$ cat src/rtl/dot_pkg.sv
// Shared types and constants for the dot-product operand feeder.
package dot_pkg;

    typedef enum logic [1:0] {
        IDLE,
        ISSUE,
        DRAIN
    } state_t;

    localparam int unsigned LAT_DEFAULT = 2;
    localparam int unsigned OPW         = 32;

endpackage

$ cat src/rtl/dot_operand_buf.sv
// Dual DEPTH x 32 vector store: one write port, reads element pair (2k, 2k+1) of both vectors.
module dot_operand_buf
    import dot_pkg::*;
#(
    parameter int unsigned DEPTH = 8
) (
    input  logic                     clk,
    input  logic                     we,
    input  logic                     sel,
    input  logic [$clog2(DEPTH)-1:0] waddr,
    input  logic [OPW-1:0]           wdata,
    input  logic [$clog2(DEPTH)-1:0] pair,
    output logic [OPW-1:0]           a_lo,
    output logic [OPW-1:0]           a_hi,
    output logic [OPW-1:0]           b_lo,
    output logic [OPW-1:0]           b_hi
);

    localparam int unsigned AW = $clog2(DEPTH);

    logic [OPW-1:0] mem_a [DEPTH];
    logic [OPW-1:0] mem_b [DEPTH];
    logic [AW-1:0]  lo_idx;
    logic [AW-1:0]  hi_idx;

    // Contents survive reset; software reloads vectors explicitly.
    always_ff @(posedge clk) begin
        if (we) begin
            if (sel) mem_b[waddr] <= wdata;
            else     mem_a[waddr] <= wdata;
        end
    end

    always_comb begin
        lo_idx = AW'({pair, 1'b0});
        hi_idx = AW'({pair, 1'b1});
        a_lo   = mem_a[lo_idx];
        a_hi   = mem_a[hi_idx];
        b_lo   = mem_b[lo_idx];
        b_hi   = mem_b[hi_idx];
    end

endmodule

$ cat src/rtl/dot_feeder.sv
// Issues vector element pairs to the two-lane multiply-add pipeline and accumulates its C output.
module dot_feeder
    import dot_pkg::*;
#(
    parameter int unsigned DEPTH = 8,
    parameter int unsigned LAT   = LAT_DEFAULT
) (
    input  logic                     clk,
    input  logic                     rst,
    input  logic                     wr_en,
    input  logic                     wr_sel,
    input  logic [$clog2(DEPTH)-1:0] wr_addr,
    input  logic [31:0]              wr_data,
    input  logic                     start,
    output logic                     busy,
    output logic                     done,
    output logic [31:0]              result,
    output logic [31:0]              A1,
    output logic [31:0]              A2,
    output logic [31:0]              B1,
    output logic [31:0]              B2,
    input  logic [31:0]              C
);

    localparam int unsigned P  = DEPTH / 2;
    localparam int unsigned AW = $clog2(DEPTH);
    localparam int unsigned CW = $clog2(P + 1);

    state_t         state;
    state_t         state_nx;
    logic [CW-1:0]  cnt;
    logic [LAT:0]   vld;
    logic [31:0]    acc;
    logic           begin_run;
    logic           issue_pair;
    logic           last_add;
    logic [AW-1:0]  rd_pair;
    logic [31:0]    a_lo, a_hi, b_lo, b_hi;

    dot_operand_buf #(
        .DEPTH (DEPTH)
    ) u_buf (
        .clk   (clk),
        .we    (wr_en & ~busy),
        .sel   (wr_sel),
        .waddr (wr_addr),
        .wdata (wr_data),
        .pair  (rd_pair),
        .a_lo  (a_lo),
        .a_hi  (a_hi),
        .b_lo  (b_lo),
        .b_hi  (b_hi)
    );

    // cnt holds the index of the next pair to load; pair 0 is loaded by the start edge.
    always_comb begin
        state_nx   = state;
        begin_run  = 1'b0;
        issue_pair = 1'b0;
        last_add   = 1'b0;
        case (state)
            IDLE: begin
                if (start) begin
                    state_nx   = ISSUE;
                    begin_run  = 1'b1;
                    issue_pair = 1'b1;
                end
            end
            ISSUE: begin
                if (cnt == CW'(P)) state_nx = DRAIN;
                else               issue_pair = 1'b1;
            end
            DRAIN: begin
                // Oldest tag set with nothing behind it: this is the last pair's C.
                if (vld[LAT] && !vld[LAT-1]) begin
                    state_nx = IDLE;
                    last_add = 1'b1;
                end
            end
            default: state_nx = IDLE;
        endcase
        rd_pair = (state == IDLE) ? '0 : AW'(cnt);
    end

    always_ff @(posedge clk) begin
        if (rst) begin
            state  <= IDLE;
            busy   <= 1'b0;
            done   <= 1'b0;
            result <= '0;
            A1     <= '0;
            A2     <= '0;
            B1     <= '0;
            B2     <= '0;
            acc    <= '0;
            cnt    <= '0;
            vld    <= '0;
        end else begin
            state <= state_nx;
            done  <= last_add;
            vld   <= {vld[LAT-1:0], issue_pair};
            if (begin_run) begin
                busy <= 1'b1;
                acc  <= '0;
                cnt  <= CW'(1);
            end else begin
                if (issue_pair) cnt <= cnt + CW'(1);
                if (vld[LAT])   acc <= acc + C;
            end
            if (last_add) begin
                busy   <= 1'b0;
                result <= acc + C;
            end
            if (issue_pair) begin
                A1 <= a_lo;
                A2 <= a_hi;
                B1 <= b_lo;
                B2 <= b_hi;
            end else begin
                A1 <= '0;
                A2 <= '0;
                B1 <= '0;
                B2 <= '0;
            end
        end
    end

endmodule

$ cat config.mk
export PLATFORM = asap7
export DESIGN_NAME = dot_feeder
export DESIGN_NICKNAME = d
export VERILOG_FILES = /design/src/rtl/dot_pkg.sv /design/src/rtl/dot_operand_buf.sv /design/src/rtl/dot_feeder.sv
export SDC_FILE = /design/constraint.sdc
export NUM_CORES = 1
export LEC_CHECK = 0
export ABC_AREA = 1
export BUFFER_PORTS_ARGS = -buffer_cell BUFx3_ASAP7_75t_R
export CORE_UTILIZATION = 55
export CORNER = BC
export DETAILED_ROUTE_END_ITERATION = 10
export PLACE_DENSITY = 0.75
export SLEW_MARGIN = 20
export SYNTH_ARGS = -nofsm -noshare
export SYNTH_HDL_FRONTEND = slang
export SYNTH_SLANG_ARGS = --single-unit
$ cat constraint.sdc
# times in ps, capacitances in fF
create_clock -name clk -period 250 [get_ports clk]
set_input_delay 37.5 -clock clk [delete_from_list [all_inputs] [get_ports clk]]
set_output_delay 37.5 -clock clk [all_outputs]
set_load 1 [all_outputs]
==> results of run 1 <==
==> sequential cells by signal (all words and copies together) (netlist names), 2 cells and up <==
name,cells
u_buf.mem_a,256
cnt,3
u_buf.mem_b,256
A2,32
result,32
state,2
B2,32
B1,32
acc,32
A1,32
vld,3
==> worst reg2reg max path, stage delays in order (launching register included) <==
cell      delay [ps]
DFFHQNx1          45
INVx2             11
NAND2x1           13
INVx1             11
FAx1              32
INVx1             19
NAND2x1           15
AOI21x1           13
NAND2x1           22
AOI21x1           11
OAI21x1           11
NAND2x1           11
OAI21x1           10
==> cell type report <==
class | instances | area, um2
well taps | 268 | 7.81
flip-flops and latches | 714 | 208
clock inverters | 9 | 1.65
multi-input cells | 2279 | 228
fillers | 4316 | 330
inverters | 294 | 13.2
repair buffers | 430 | 38.9
clock buffers | 56 | 13.2
==> metrics by stage <==
stage | setup slack [ps] | util (%) | hold slack (ps) | cells | instance area [um2]
final | 5.26 | 60.7 | 1.97 | 4050 | 511
after global placement | 9.26 | 58.1 | 33.1 | 3885 | 488
after detailed placement | 8.95 | 58.1 | 33.4 | 3885 | 488
after floorplan | 26.9 | - | 32.8 | 3533 | 467
after CTS | 3.05 | 60.7 | 0.0327 | 4046 | 510
after global routing | 0.530 | 60.7 | 0.325 | 4050 | 511
==> synth_stat cells (4+ instances only) <==
library cell | count | area [um2]
NAND2x2 | 21 | 3.06
NAND2x1 | 635 | 55.5
XOR2x2 | 47 | 7.54
AO22x1 | 7 | 0.919
AO21x1 | 540 | 47.2
NOR2x1 | 82 | 7.17
INVx1 | 280 | 12.2
AOI21x1 | 232 | 27.1
DFFHQNx1 | 714 | 208
OA21x2 | 528 | 53.9
INVx2 | 12 | 0.700
AND2x2 | 4 | 0.350
NAND3x1 | 10 | 1.60
NOR2x2 | 32 | 4.67
OAI21x1 | 87 | 10.1
XNOR2x2 | 17 | 2.73
OAI22x1 | 10 | 1.46
BUFx6f | 13 | 1.90
AND3x1 | 15 | 1.31
BUFx2 | 227 | 16.5
==> kinds of logic after synthesis <==
family	count (synthesis)	synth area share [%]
flip-flops	714	44.6
buffers and inverters	540	6.89
AND/OR/NAND/NOR	804	15.9
adder cells (fa/ha/maj)	1	0.0437
XOR/XNOR	67	2.31
AO/OA/AOI/OAI	1407	30.2
==> power by group through the flow <==
stage | clock network [mW] | logic (mW) | registers (mW)
after global routing | 3.14 | 3.02 | 6.39
after CTS | 3.03 | 2.89 | 6.35
final | 3.02 | 2.89 | 6.35
after floorplan | 0 | 2.43 | 6.43
after detailed placement | 0 | 2.84 | 6.49
after global placement | 0 | 2.82 | 6.49
==> repair_timing <==
item,CTS,global route
hold buffers,96,1
hold endpoints to repair,522,3
setup buffers,0,3
gates resized for setup,0,1
setup endpoints to repair,0,9
==> final timing paths <==
kind                                        startpoint                 endpoint  slack, ps  cells past startpoint
worst max-delay path               acc[0]$_SDFFE_PP0P_  result[22]$_SDFFE_PP0P_          5                     12
worst min-delay path                              C[1]   result[1]$_SDFFE_PP0P_          2                      4
worst max register to register     acc[0]$_SDFFE_PP0P_  result[22]$_SDFFE_PP0P_          5                     12
worst min register to register  result[5]$_SDFFE_PP0P_   result[5]$_SDFFE_PP0P_         36                      1
==> per-layer routing <==
metal  wire length (um)  GRT usage [%]  up-vias  part of all wire [%]
M4                  854           2.42      195                   8.8
M7                    0              0        -                     0
M3                 4950           25.8     1471                    51
M2                 3700           27.9    16961                    38
M1                    -              -    11980                     -
M6                    0              0        0                     0
M5                  213           1.79        0                   2.2
==> impl_metrics.toml, run 1 <==
[worst_setup_path]
crit_arrival_ps = 301
buffer_and_inverter_count_on_the_worst_path = 3
worst_setup_path_end_kind = "flop"
critical_path_cell_by_cell = "INVx2 > NAND2x1 > INVx1 > FAx1 > INVx1 > NAND2x1 > AOI21x1 > NAND2x1 > AOI21x1 > OAI21x1 > NAND2x1 > OAI21x1"
timing.critical_path.slowest_stage_cell = "DFFHQNx1"
critical-path-max-stage-delay_ps = 45
timing.critical_path.fanout_max = 3
critical_path_class = "reg -> reg"
cp_top_family = "simple AND/OR/NAND/NOR gates"
most_prevalent_standard_cell_on_the_critical_path = "NAND2x1"
critPathLaunchType = "flop"
critPathRequiredTime_ps = 306

[pwr]
power_density_nw_per_um2 = 24000
power.internal_mw = 8.90
power_frac_clock_pct = 24.6
total_power_consumption_of_the_routed_design_mw = 12.2
power_frac_seq_pct = 51.8
switching_share_pct = 27.3
comb_power_share_pct = 23.6
ir_worst_vdd_mv = 8.97
p_leak_nw = 331
switching_pwr_mw = 3.35

[detailed_routing]
post_drt_via_cell_ratio = 7.56
finalWirelength_mm = 9.72
drc = 0
vias_post_dr = 30607
detail_route.first_pass.iterations = 5
drt_iter0_markers = 480
average_wire_per_standard_cell_um = 2.40
detail-route-antenna-nets = 0

[grt]
grt_use_total_pct = 12.0
grt_pass1_vias = 27784
first_pass_grt_wire_length_mm = 15.0
maximum_number_of_pins_on_one_net_before_global_route_repair = 84
global_route_total_overflow = 0

[clock_network]
clock_tree.root_cell = "BUFx8"
worstSkewPairLatency_ps = 78
tritoncts = "built"
clkSinkCount = 714
cts.htree.levels = 2
cts.reportedPaths.clkPinSlew_ps = 24
tritoncts.num_buffers = 37
clockBufferDepth = 3

[sta]
setup_violations = 0
accumulated_negative_setup_slack_ps = 0
slew_headroom_pct = 43.6
final_slew_viol_count = 0
timing.final.crit_share_pct = 97.9
grt_setup_unrepaired = "no"
timing.fmax_ghz = 4.09
final_period_minus_worst_setup_slack_ps = 245
hold_viol_final = 0
clock-skew-final_ps = 10.7
max_slew.worst_pin.slew_ps = 181

[job]
timing.max_cap.violations = 0

[yosys]
avgSynthCellArea_um2 = 0.132
post_synthesis_sequential_area_ratio_pct = 44.6
asyncSetResetFlopFracSynth_pct = 0
synth_fp_nets = 3606
synth_flop_cell = "DFFHQNx1"
distinct_cells_synth = 31
yosys_warnings = 1
postSynthRegisterBits = 714
syn_inst = 3533
netlist_area_um2 = 467

[run_status]
status = "completed"

[layout]
mostFrequentLayoutCell = "DFFHQNx1"
antenna-diode-count = 0
syn_to_final_growth_pct = 9.37
final_cell_mix = "713 x DFFHQNx1, 619 x NAND2x1, 540 x AO21x1"
final_nets = 3829
drive_gt1_share_pct = 31.3

[floorplanning]
initial_core_utilization_pct = 55.5
core_area_um2 = 841
dieHeight_um = 31.1
die_area_um2 = 969
floorplan.io_pins = 234
die_width_um = 31.1
fp-row-count = 107

[placed_design]
detailedPlacementHpwl_mm = 6.56
routabilityCongestion = 0.571
io_buffers = 233

[hold_path]
min-delay-path-class = "in -> reg"
No activity file was read; power rests on OpenSTA's default activity.
==> run 2, diff against run 1 <==
--- a/config.mk
+++ b/config.mk
@@ -7,10 +7,9 @@
 export LEC_CHECK = 0
 export ABC_AREA = 1
 export BUFFER_PORTS_ARGS = -buffer_cell BUFx3_ASAP7_75t_R
-export CORE_UTILIZATION = 55
+export CORE_UTILIZATION = 25
 export CORNER = BC
 export DETAILED_ROUTE_END_ITERATION = 10
-export PLACE_DENSITY = 0.75
 export SLEW_MARGIN = 20
 export SYNTH_ARGS = -nofsm -noshare
 export SYNTH_HDL_FRONTEND = slang
==> run 2 against run 1 <==
Against the previous run:
- final area up 2.8%
- clock skew increased by 0.74 ps
- utilization decreased by 32 points
- cell count up 4.2%
- global-route usage fell by 5.4 points
- worst setup slack improved by 5.0 ps
- maximum frequency increased by 2.1%
- wire length rose by 19%
- register-to-register slack better by 5 ps
- via count up 1.5%
- first-iteration DRC count shrank 23%
- critical endpoint is now B1[8]$_SDFF_PP0_
- largest power group unchanged
==> impl_metrics.toml, run 2 (synthesis results as in run 1) <==
[run_status]
status = "completed"

[sta]
timing.final.crit_share_pct = 95.9
slew_headroom_pct = 26.1
final_period_minus_worst_setup_slack_ps = 240
fin_worst_hold_slack_ps = 6.45
final_slew_viol_count = 0
hold_viol_final = 0
timing.fmax_ghz = 4.17
setup_violations = 0
accumulated_negative_setup_slack_ps = 0
grt_setup_unrepaired = "no"
max_slew.worst_pin.slew_ps = 237
clock-skew-final_ps = 11.5

[grt]
grt_use_total_pct = 6.60
first_pass_grt_wire_length_mm = 16.9
grt_pass1_vias = 27583
maximum_number_of_pins_on_one_net_before_global_route_repair = 77
global_route_total_overflow = 0

[clock_network]
worstSkewPairLatency_ps = 75
clkSinkCount = 714
clock_tree.root_cell = "BUFx16f"
tritoncts.num_buffers = 40
tritoncts = "built"
cts.reportedPaths.clkPinSlew_ps = 19
clockBufferDepth = 3
cts.htree.levels = 2

[placed_design]
io_buffers = 233
detailedPlacementHpwl_mm = 7.84
placed_area_um2 = 494
routabilityCongestion = 0.552

[layout]
syn_to_final_growth_pct = 12.4
mostFrequentLayoutCell = "DFFHQNx1"
drive_gt1_share_pct = 32.0
antenna-diode-count = 0
final_design_area_no_fill_um2 = 525
final_nets = 3864
final_cell_mix = "713 x DFFHQNx1, 619 x NAND2x1, 540 x AO21x1"
layout_top_registers = "u_buf.mem_a (256), u_buf.mem_b (256)"

[detailed_routing]
detail-route-antenna-nets = 0
post_drt_via_cell_ratio = 7.36
m4_wirelength_um = 898
route.m3.wl_mm = 5.62
finalWirelength_mm = 11.5
vias_post_dr = 31063
average_wire_per_standard_cell_um = 2.73
drt_iter0_markers = 370
drc = 0
detail_route.first_pass.iterations = 4
length_of_routed_wiring_on_m2_mm = 4.73

[floorplanning]
initial_core_utilization_pct = 25.2
core_area_um2 = 1850
die_width_um = 45.2
fp-row-count = 159
die_area_um2 = 2040
floorplan.io_pins = 234
dieHeight_um = 45.2

[worst_setup_path]
critPathLaunchType = "flop"
timing.critical_path.fanout_max = 76
critical_path_class = "reg -> reg"
worst_setup_path_end_kind = "flop"
critPathRequiredTime_ps = 305
crit_arrival_ps = 295

[pwr]
ir_worst_vdd_mv = 15.9
p_leak_nw = 343
power_frac_seq_pct = 47.4
power.internal_mw = 9.88
comb_power_share_pct = 21.8
power_frac_clock_pct = 30.8
switching_pwr_mw = 3.53
switching_share_pct = 26.3
power_density_nw_per_um2 = 25500

[job]
timing.max_cap.violations = 0

[hold_path]
min-delay-path-class = "in -> reg"
run 2: cell count changes in the layout (fill, tap and decap cells not counted), moves of 2 or more:
cell	change
BUFx16f	-27
BUFx2	+6
BUFx24	+38
BUFx3	+23
BUFx8	-5
INVx3	+2
INVx8	+2
run 2: power groups by stage:
| stage | clock network, mW | logic (mW) | registers, mW |
|---|---|---|---|
| 4_1_cts | 4.18 | 2.94 | 6.36 |
| 6_report | 4.13 | 2.92 | 6.35 |
| 5_1_grt | 4.30 | 3.06 | 6.40 |
| 2_1_floorplan | 0 | 2.43 | 6.43 |
| 3_5_place_dp | 0 | 2.88 | 6.50 |
| 3_3_place_gp | 0 | 2.87 | 6.50 |
run 2: area by class of cell:
type / instances / area, um2
fill: 7842 / 1330
multi-input combinational: 2279 / 228
sequential: 714 / 208
timing repair buffer: 462 / 41.5
clock buffer: 58 / 20.1
inverter: 294 / 13.2
tap: 398 / 11.6
clock inverter: 14 / 2.64
run 2: per-stage QoR:
step / utilization, % / setup slack, ps / power [mW] / cells
floorplan: - / 26.9 / 8.86 / 3533
global placement: 26.7 / 2.06 / 9.36 / 4037
detailed placement: 26.7 / 4.22 / 9.38 / 4037
CTS: 28.3 / 0.966 / 13.5 / 4217
global route: 28.3 / 1.58 / 13.8 / 4219
finish: 28.3 / 10.2 / 13.4 / 4219
run 2: what timing repair did:
action / 4_1_cts / 5_1_grt
resized for setup: 0 / 1
hold buffers: 107 / 0
endpoints found under the setup margin: 1 / 8
endpoints found under the hold margin: 539 / 0
setup buffers: 1 / 2
pin swaps: 1 / 2
run 2: path summary, 6_finish.rpt:
path,to,slack [ps],startpoint,cells after the start
worst max-delay path,B1[8]$_SDFF_PP0_,10,cnt[0]$_SDFFE_PP0P_,4
worst min-delay path,u_buf.mem_b[0][25]$_DFFE_PP_,6,wr_data[25],3
worst max register to register,B1[8]$_SDFF_PP0_,10,cnt[0]$_SDFFE_PP0P_,4
worst min register to register,vld[1]$_SDFF_PP0_,33,vld[0]$_SDFF_PP0_,1
run 2: routing by layer:
metal	vias to the layer above	global-route usage, %
M7	-	0
M6	0	0
M5	2	1.18
M4	212	1.57
M3	1375	13.6
M2	17421	15.7
M1	12053	-
run 2: worst max-delay path, stage by stage, from the launching register on:
cell      delay [ps]
DFFHQNx3          58
BUFx6f            22
AO21x1            44
AO21x1            19
AOI21x1            9
==> run 3, diff against run 2 <==
--- a/config.mk
+++ b/config.mk
@@ -5,11 +5,14 @@
 export SDC_FILE = /design/constraint.sdc
 export NUM_CORES = 1
 export LEC_CHECK = 0
-export ABC_AREA = 1
 export BUFFER_PORTS_ARGS = -buffer_cell BUFx3_ASAP7_75t_R
+export CELL_PAD_IN_SITES_DETAIL_PLACEMENT = 0
+export CELL_PAD_IN_SITES_GLOBAL_PLACEMENT = 1
 export CORE_UTILIZATION = 25
 export CORNER = BC
+export CTS_CLUSTER_DIAMETER = 15
 export DETAILED_ROUTE_END_ITERATION = 10
+export PLACE_DENSITY_LB_ADDON = 0.1
 export SLEW_MARGIN = 20
 export SYNTH_ARGS = -nofsm -noshare
 export SYNTH_HDL_FRONTEND = slang
==> run 3 against run 2 <==
Against the previous run:
- via count decreased by 1.6%
- worst setup slack got worse by 37 ps
- the flow now finishes with violations (negative setup slack)
- register-to-register slack got worse by 37 ps
- non-clock buffer count increased by 140
- die area decreased by 2.7%
- clock-buffer cell count increased by 9
- largest cell class unchanged
- maximum frequency decreased by 13%
- final area decreased by 0.13%
==> impl_metrics.toml, run 3 <==
[floorplanning]
dieHeight_um = 44.6
die_width_um = 44.6
core_area_um2 = 1800
floorplan.io_pins = 234
fp-row-count = 157
die_area_um2 = 1990
initial_core_utilization_pct = 25.2

[sta]
setup_violations = 24
layout_setup_ws_ps = -26.6
clock-skew-final_ps = 7.06
grt_setup_unrepaired = "yes"
final_period_minus_worst_setup_slack_ps = 277
final_slew_viol_count = 0
timing.fmax_ghz = 3.62
slew_headroom_pct = 49.0
max_slew.worst_pin.slew_ps = 163
hold_viol_final = 0
timing.final.crit_share_pct = 111
accumulated_negative_setup_slack_ps = -317

[layout]
layout_top_registers = "u_buf.mem_a (256), u_buf.mem_b (256)"
final_nets = 3862
instances_no_fill = 4214
mostFrequentLayoutCell = "DFFHQNx1"
antenna-diode-count = 0
final_cell_mix = "713 x DFFHQNx1, 669 x AO21x1, 665 x NOR2x1"
finalCoreUtilization_pct = 29.1
syn_to_final_growth_pct = 15.5
drive_gt1_share_pct = 31.8
layout.filler_cells = 8369

[placed_design]
io_buffers = 233
routabilityCongestion = 0.534
dpl.cell_count = 4000
detailedPlacementHpwl_mm = 8.52

[detailed_routing]
average_wire_per_standard_cell_um = 3.10
detail_route.first_pass.iterations = 4
finalWirelength_mm = 13.1
drc = 0
detail-route-antenna-nets = 0
drt_iter0_markers = 660
vias_post_dr = 30559
post_drt_via_cell_ratio = 7.25

[yosys]
synth_fp_nets = 3485
top_count_cell_post_synth = "DFFHQNx1"
post_synthesis_sequential_area_ratio_pct = 45.9
synth_flop_cell = "DFFHQNx1"
asyncSetResetFlopFracSynth_pct = 0
distinct_cells_synth = 43
cell_taking_the_most_area_after_synthesis = "DFFHQNx1"
syn_inst = 3412
yosys_warnings = 1
synthDominantCellAreaShare_pct = 45.9
yosys-top-cells-count = "714 x DFFHQNx1, 678 x AO21x1, 667 x NOR2x1, 267 x BUFx2, 228 x INVx1"
postSynthRegisterBits = 714
netlist_area_um2 = 454
ys_top_cells_by_area = "DFFHQNx1 46%, AO21x1 13%, NOR2x1 13%, BUFx2 4.3%, AO221x1 4.2%"
avgSynthCellArea_um2 = 0.133

[worst_setup_path]
critical_path_class = "reg -> reg"
critPathRequiredTime_ps = 306
most_prevalent_standard_cell_on_the_critical_path = "INVx1"
timing.rr.start = "acc[0]$_SDFFE_PP0P_"
crit-reg2reg-capture = "result[26]$_SDFFE_PP0P_"
worst_setup_path_end_kind = "flop"
worst-r2r-cell-count = 12
critical-path-max-stage-delay_ps = 39
crit_arrival_ps = 332
timing.critical_path.fanout_max = 3
r2r_slack_ps = -27
timing.critical_path.slowest_stage_cell = "DFFHQNx1"
critical_path_cell_by_cell = "INVx1 > AND2x2 > FAx1 > INVx1 > MAJx2 > AOI221x1 > OR3x2 > AND3x4 > OAI21x1 > AO21x2 > XNOR2x2 > OAI22x1"
critPathLaunchType = "flop"

[grt]
grt_use_total_pct = 7.66
grt_pass1_vias = 27856
maximum_number_of_pins_on_one_net_before_global_route_repair = 78
first_pass_grt_wire_length_mm = 18.5
global_route_total_overflow = 0

[pwr]
ir_worst_vdd_mv = 8.75
p_leak_nw = 336
power_density_nw_per_um2 = 27000

[hold_path]
min_path_cells = 4
whs_endpoint = "u_buf.mem_a[1][2]$_DFFE_PP_"
min-delay-path-class = "in -> reg"
timing.hold.worst.start = "wr_data[2]"

[clock_network]
clkSinkCount = 714
clockBufferDepth = 3
tritoncts.num_buffers = 44
clock_tree.root_cell = "BUFx16f"
tritoncts = "built"
worstSkewPairLatency_ps = 72
cts.htree.levels = 2
cts.reportedPaths.clkPinSlew_ps = 13

[run_status]
failing_checks = "negative setup slack"
status = "finished, violations left"

[job]
timing.max_cap.violations = 0
==> run 3: cell types whose count changed after synthesis, sizes merged, moves of 133 or more <==
cell / change
NAND2: -615
NOR2: +553
AO221: +133
AND2: +202
OA21: -386
AOI21: -219
AO21: +139
==> run 3: power breakdown <==
group | total (mW) | internal (mW) | switching [mW]
sequential | 6.61 | 5.97 | 0.639
combinational | 3.17 | 1.91 | 1.26
clock | 4.39 | 2.68 | 1.72
total | 14.2 | 10.6 | 3.61
==> run 3: metrics by stage <==
step	hold WS (ps)	cell area [um2]	setup WS, ps	power [mW]
finish	10.5	524	-26.6	14.2
global route	3.17	524	-36.1	14.6
floorplan	32.8	454	-20.7	9.30
global placement	33.3	490	-41.0	9.89
CTS	0.132	524	-32.3	14.3
detailed placement	33.4	490	-39.3	9.88
==> run 3: what timing repair did <==
action	in CTS	in global routing
hold buffers	123	0
gates cloned	0	0
endpoints found under the setup margin	37	34
setup buffers	9	5
hold endpoints to repair	538	0
gates resized for setup	6	7
pin swaps	32	25
==> run 3: metal layers <==
layer,wire (um),track usage (%)
M7,0,0
M6,0,0
M5,274,1.21
M4,519,1.48
M3,5860,14.5
M2,6430,20.2
==> run 3: how the worst max path moves through the flow <==
stage                              startpoint                 endpoint  slack (ps)  cells past startpoint
after floorplan           acc[0]$_SDFFE_PP0P_     acc[18]$_SDFFE_PP0P_         -21                     12
final                     acc[0]$_SDFFE_PP0P_  result[26]$_SDFFE_PP0P_         -27                     12
after global routing      acc[0]$_SDFFE_PP0P_  result[26]$_SDFFE_PP0P_         -36                     12
after global placement    acc[0]$_SDFFE_PP0P_     acc[26]$_SDFFE_PP0P_         -41                     12
after detailed placement  acc[0]$_SDFFE_PP0P_     acc[28]$_SDFFE_PP0P_         -39                     12
after CTS                 acc[0]$_SDFFE_PP0P_  result[26]$_SDFFE_PP0P_         -32                     12
==> run 3: cell families after synthesis <==
family	after synthesis	share of synthesized area (%)
fa+ha+maj	11	0.334
buf+inv	499	6.58
xor+xnor	81	2.88
flops	714	45.9
compound gates	1076	24.2
simple gates	1031	20.1
==> run 3: cell type report <==
cell class	count	area [um2]	area share, %
timing repair buffer	602	54.0	10.3
clock inverter	11	1.60	0.306
tap	393	11.5	2.19
inverter	228	9.97	1.90
clock buffer	67	22.4	4.27
sequential	714	208	39.7
multi-input combinational	2199	217	41.3
==> run 3: worst max-delay path, delay by kind of cell (launching register included) <==
kind	cells	cell delay [ps]
simple gates	3	75
compound gates	4	61
flops	1	39
fa+ha+maj	2	36
xor+xnor	1	26
buf+inv	2	22
